`src/rtl/branch_direction_predictor.sv`:
```
// Branch direction predictor: table of 2-bit saturating counters plus a speculative global history.
// Define BRANCH_PREDICTOR_GSHARE_EN to XOR the history into the table index; otherwise bimodal.
module branch_direction_predictor #(
  parameter int unsigned ADDR_WIDTH      = 32,
  parameter int unsigned PHT_INDEX_WIDTH = 6,
  parameter int unsigned HISTORY_WIDTH   = 4
) (
  input  logic                     clk,
  input  logic                     rst,
  input  logic                     fetchValid,
  input  logic [ADDR_WIDTH-1:0]    fetchPc,
  input  logic                     isBranch,
  input  logic                     stall,
  output logic                     isBranchTakenPredicted,
  output logic [HISTORY_WIDTH-1:0] globalBranchHistory,
  output logic                     predictorReady,
  input  logic                     updateValid,
  input  logic [ADDR_WIDTH-1:0]    updatePc,
  input  logic [HISTORY_WIDTH-1:0] updateHistory,
  input  logic                     updateTaken,
  input  logic                     updateMispredicted
);
  localparam int unsigned PhtEntries = 2 ** PHT_INDEX_WIDTH;

  localparam logic [0:0] StInit  = 1'b0;
  localparam logic [0:0] StReady = 1'b1;

  logic [0:0]                 state_q, state_d;
  logic [PHT_INDEX_WIDTH-1:0] sweep_q, sweep_d;
  logic [HISTORY_WIDTH-1:0]   ghr_q, ghr_d;
  logic [1:0]                 pht_q [PhtEntries];

  logic [PHT_INDEX_WIDTH-1:0] fetch_idx;
  logic [PHT_INDEX_WIDTH-1:0] update_idx;
  logic [PHT_INDEX_WIDTH-1:0] pht_waddr;
  logic [1:0]                 pht_wdata;
  logic [1:0]                 upd_ctr;
  logic                       pht_we;
  logic                       ready;
  logic                       unused_bits;

  assign ready = (state_q == StReady);

`ifdef BRANCH_PREDICTOR_GSHARE_EN
  assign fetch_idx  = fetchPc[PHT_INDEX_WIDTH+1:2] ^ PHT_INDEX_WIDTH'(ghr_q);
  assign update_idx = updatePc[PHT_INDEX_WIDTH+1:2] ^ PHT_INDEX_WIDTH'(updateHistory);
`else
  assign fetch_idx  = fetchPc[PHT_INDEX_WIDTH+1:2];
  assign update_idx = updatePc[PHT_INDEX_WIDTH+1:2];
`endif

  // Only the index bits of the PCs matter; the rest are intentionally ignored.
  assign unused_bits = ^{fetchPc, updatePc, updateHistory};

  // Lookup reads the registered table, so a same-cycle update is not visible yet.
  assign isBranchTakenPredicted = ready & pht_q[fetch_idx][1];
  assign globalBranchHistory    = ghr_q;
  assign predictorReady         = ready;
  assign upd_ctr                = pht_q[update_idx];

  always_comb begin
    state_d   = state_q;
    sweep_d   = sweep_q;
    ghr_d     = ghr_q;
    pht_we    = 1'b0;
    pht_waddr = sweep_q;
    pht_wdata = 2'b01;
    if (state_q == StInit) begin
      pht_we  = 1'b1;
      sweep_d = sweep_q + 1'b1;
      if (&sweep_q) begin
        state_d = StReady;
      end
    end else begin
      if (updateValid) begin
        pht_we    = 1'b1;
        pht_waddr = update_idx;
        if (updateTaken) begin
          pht_wdata = (upd_ctr == 2'b11) ? 2'b11 : upd_ctr + 2'd1;
        end else begin
          pht_wdata = (upd_ctr == 2'b00) ? 2'b00 : upd_ctr - 2'd1;
        end
      end
      // A mispredict repair wins and discards any same-cycle speculative shift.
      if (updateValid && updateMispredicted) begin
        ghr_d = {updateHistory[HISTORY_WIDTH-2:0], updateTaken};
      end else if (fetchValid && isBranch && !stall) begin
        ghr_d = {ghr_q[HISTORY_WIDTH-2:0], isBranchTakenPredicted};
      end
    end
  end

  always_ff @(posedge clk) begin
    if (rst) begin
      state_q <= StInit;
      sweep_q <= '0;
      ghr_q   <= '0;
    end else begin
      state_q <= state_d;
      sweep_q <= sweep_d;
      ghr_q   <= ghr_d;
    end
  end

  always_ff @(posedge clk) begin
    if (!rst && pht_we) begin
      pht_q[pht_waddr] <= pht_wdata;
    end
  end

endmodule

```
`config.mk`:
```
export PLATFORM = asap7
export DESIGN_NAME = branch_direction_predictor
export DESIGN_NICKNAME = d
export VERILOG_FILES = /design/src/rtl/branch_direction_predictor.sv
export SDC_FILE = /design/constraint.sdc
export NUM_CORES = 1
export LEC_CHECK = 0
export CORE_MARGIN = 1
export CORE_UTILIZATION = 54
export CORNER = WC
export CTS_CLUSTER_DIAMETER = 5
export DETAILED_ROUTE_END_ITERATION = 7
export DONT_BUFFER_PORTS = 1
export GPL_TIMING_DRIVEN = 0
export PLACE_DENSITY_LB_ADDON = 0.12
export SYNTH_ARGS = -nofsm -noshare
export SYNTH_HDL_FRONTEND = slang
export SYNTH_SLANG_ARGS = --single-unit
```
`constraint.sdc`:
```
# times in ps, capacitances in fF
create_clock -name clk -period 680 [get_ports clk]
set_clock_uncertainty 15 [all_clocks]
set_input_delay 68 -clock clk [delete_from_list [all_inputs] [get_ports clk]]
set_output_delay 68 -clock clk [all_outputs]
set_load 0.5 [all_outputs]
```
==> run metrics <==
number of buffers inserted by port buffering 0; Synth async-reset ratio 0; maximum fanout encountered on the critical timing path 10; Static Leak ~1700 nW; fraction of final layout cells sized beyond drive strength 1 0.333; number of diodes added for antenna fixing 0; Synth Instances about 1100; count of unresolved DRC violations after routing 0; wire length of the first global-routing pass about 5300 µm; total overflow reported by the global router 0; number of nets in the synthesized netlist 1143; part of the Yosys area used for sequential elements 0.324; fraction of synthesized cell area taken by the top area cell type 0.324; maximum number of pins on one net before global-route repair 17; Detailed Routing Iterations Pass 1 4; TritonCTS buffer count 17; Most used DFF post-synth DFFHQNx1_ASAP7_75t_R; Final Max Tran Viols 0; max-cap viol count 0; tightest slew margin relative to the limit 0.471; Reg clk slew, reported paths roughly 24 ps; clock root buffer BUFx4_ASAP7_75t_R; die width approximately 17 µm; initial core utilization 0.545; class of the tightest hold or removal check in2reg; Setup crit start kind register; DIE HEIGHT roughly 17 µm; number of nets still failing antenna checks after routing 0; Crit path arrival time ~760 ps; drt first-iter violations 288; die area about 300 µm²; yosys warns 1; final cell count without fillers ~1200; kind of end point of the critical path register; overall routing resource usage 0.150; cell type contributing the most total cell area after synthesis DFFHQNx1_ASAP7_75t_R; Worst Setup Path Type reg2reg; clock latency on the worst-skew pair about 130 ps; number of vias per cell around 8.4; run status finished clean; maximum achievable frequency roughly 1.5 GHz; number of synthesized register bits between 100 and 150; CTS Buffer Depth 2; number of rows created at floorplan 56; number of distinct library cell variants in the gate-level netlist after synthesis 35; Final TNS setup 0 ps; total number of vias between 10000 and 15000; clock sinks about 140; final critical-path required period between 600 and 700 ps; drt total wl around 3700 µm; library cell with the highest instance count after synthesis NAND2x1_ASAP7_75t_R; net total in the final layout roughly 1200; list of most frequent post-synthesis cells NAND2x1_ASAP7_75t_R, DFFHQNx1_ASAP7_75t_R, INVx1_ASAP7_75t_R, AO21x1_ASAP7_75t_R, AND3x1_ASAP7_75t_R; required time worst endpoint ~770 ps; RSZ-0062 raised after global routing false; half-perimeter wire length of the detailed placement result approximately 2600 µm; count of fill cells added during filler insertion about 1300; via count of the first global-routing pass approximately 8900; placeable core region ~230 µm²; number of H-tree levels 4; largest vdd supply drop between 1 and 1.5 mV; final estimated routing congestion in global placement around 0.66; I/O pin count a little over 80; final hold vios 0; Setup-failing EPs final 0; post-DR wirelength/cell between 3 and 4 µm; Multi-input gate area between 70 and 80 µm²; CTS tree done; transition at the pin with the smallest max-transition slack about 170 ps; Post-Syn Area per Cell about 0.12 µm²; Syn Std Cell Area ~130 µm²; number of cells after detailed placement 1179; Reg area roughly 41 µm²; ranking of synthesized cells by area DFFHQNx1_ASAP7_75t_R, NAND2x1_ASAP7_75t_R, OA211x2_ASAP7_75t_R, AO21x1_ASAP7_75t_R, OA22x2_ASAP7_75t_R; power density normalized to cell area 3520 nW/µm²; Final period util 0.980; Syn-to-layout area delta 7.55%
==> cell type report <==
| class | count | area share |
|---|---|---|
| Buffer | 80 | 0.0514 |
| Clock buffer | 23 | 0.0333 |
| Clock inverter | 8 | 0.00499 |
| Inverter | 122 | 0.0400 |
| Multi-Input combinational cell | 726 | 0.537 |
| Sequential cell | 139 | 0.301 |
| Tap cell | 112 | 0.0243 |
| Timing Repair Buffer | 14 | 0.00759 |
==> sequential cells by signal, indices dropped and copies added, names as in the netlist <==
| signal | flops |
|---|---|
| pht_q | 128 |
| predictorReady | 1 |
| sweep_q | 6 |
| globalBranchHistory | 4 |
==> layout by cell type, fill, tap and decap left out, types with 18 or more instances in the layout <==
master	synthesis	routed
OA211x2_ASAP7_75t_R	87	87
BUFx10_ASAP7_75t_R	0	18
OR3x1_ASAP7_75t_R	48	48
AO21x1_ASAP7_75t_R	93	93
NOR2x1_ASAP7_75t_R	69	69
AND3x1_ASAP7_75t_R	90	89
DFFHQNx1_ASAP7_75t_R	139	139
AND2x2_ASAP7_75t_R	64	64
OA22x2_ASAP7_75t_R	55	55
NAND2x1_ASAP7_75t_R	144	144
BUFx2_ASAP7_75t_R	56	72
INVx1_ASAP7_75t_R	121	121
==> timing repair <==
item / 4_1_cts / 5_1_grt
setup endpoints to repair: 0 / 1
gates resized for setup: 0 / 1
setup buffers: 0 / 0
endpoints found under the hold margin: 4 / 0
hold buffers: 14 / 0
==> cells by family after synthesis <==
group,count (synthesis),synth area share
fa+ha+maj,2,0.00221
xor+xnor,1,0.00128
buf+inv,202,0.0983
simple gates,437,0.308
compound gates,286,0.266
flops,139,0.324
==> stage by stage <==
| stage | utilization | hold WS [ps] | power, mW | instance area (µm²) | setup WS, ps |
|---|---|---|---|---|---|
| 2_1_floorplan | - | 67.5 | 0.272 | 125 | 120 |
| 3_5_place_dp | 0.559 | 71.4 | 0.285 | 128 | 28.9 |
| 5_1_grt | 0.586 | 0.0930 | 0.481 | 135 | 5.58 |
| 6_report | 0.586 | 6.64 | 0.474 | 135 | 13.5 |
| 4_1_cts | 0.586 | 3.22 | 0.471 | 135 | 21.9 |
| 3_3_place_gp | 0.559 | 70.8 | 0.285 | 128 | 28.1 |
==> metal layers <==
metal,track usage,vias up,routed length (µm)
M7,0,-,0
M6,0,0,10
M4,0.0556,124,576
M1,-,3722,-
M3,0.297,896,1740
M2,0.343,5499,1300
M5,0.0352,6,113
==> worst max-delay path, stage by stage (launching register included) <==
cell,delay [ps]
DFFHQNx1_ASAP7_75t_R,104
INVx1_ASAP7_75t_R,43
NAND2x1_ASAP7_75t_R,51
BUFx2_ASAP7_75t_R,72
AOI21x1_ASAP7_75t_R,49
AND3x1_ASAP7_75t_R,117
BUFx2_ASAP7_75t_R,102
AND3x1_ASAP7_75t_R,53
AO22x2_ASAP7_75t_R,31
==> worst paths after layout <==
check	from	endpoint	slack, ps	cells after the start
worst max register to register	predictorReady	pht_q[22][1]	14	8
worst min register to register	predictorReady	predictorReady	83	1
worst min-delay path	updateTaken	pht_q[0][1]	7	2
worst max-delay path	predictorReady	pht_q[22][1]	14	8
==> power breakdown <==
part	leakage, nW	switching (mW)	total [mW]	internal (mW)
logic	1220	0.0402	0.0726	0.0312
clock network	102	0.0811	0.192	0.111
registers	401	0.00541	0.209	0.203
Note: power is estimated with default switching activity, not from simulation.
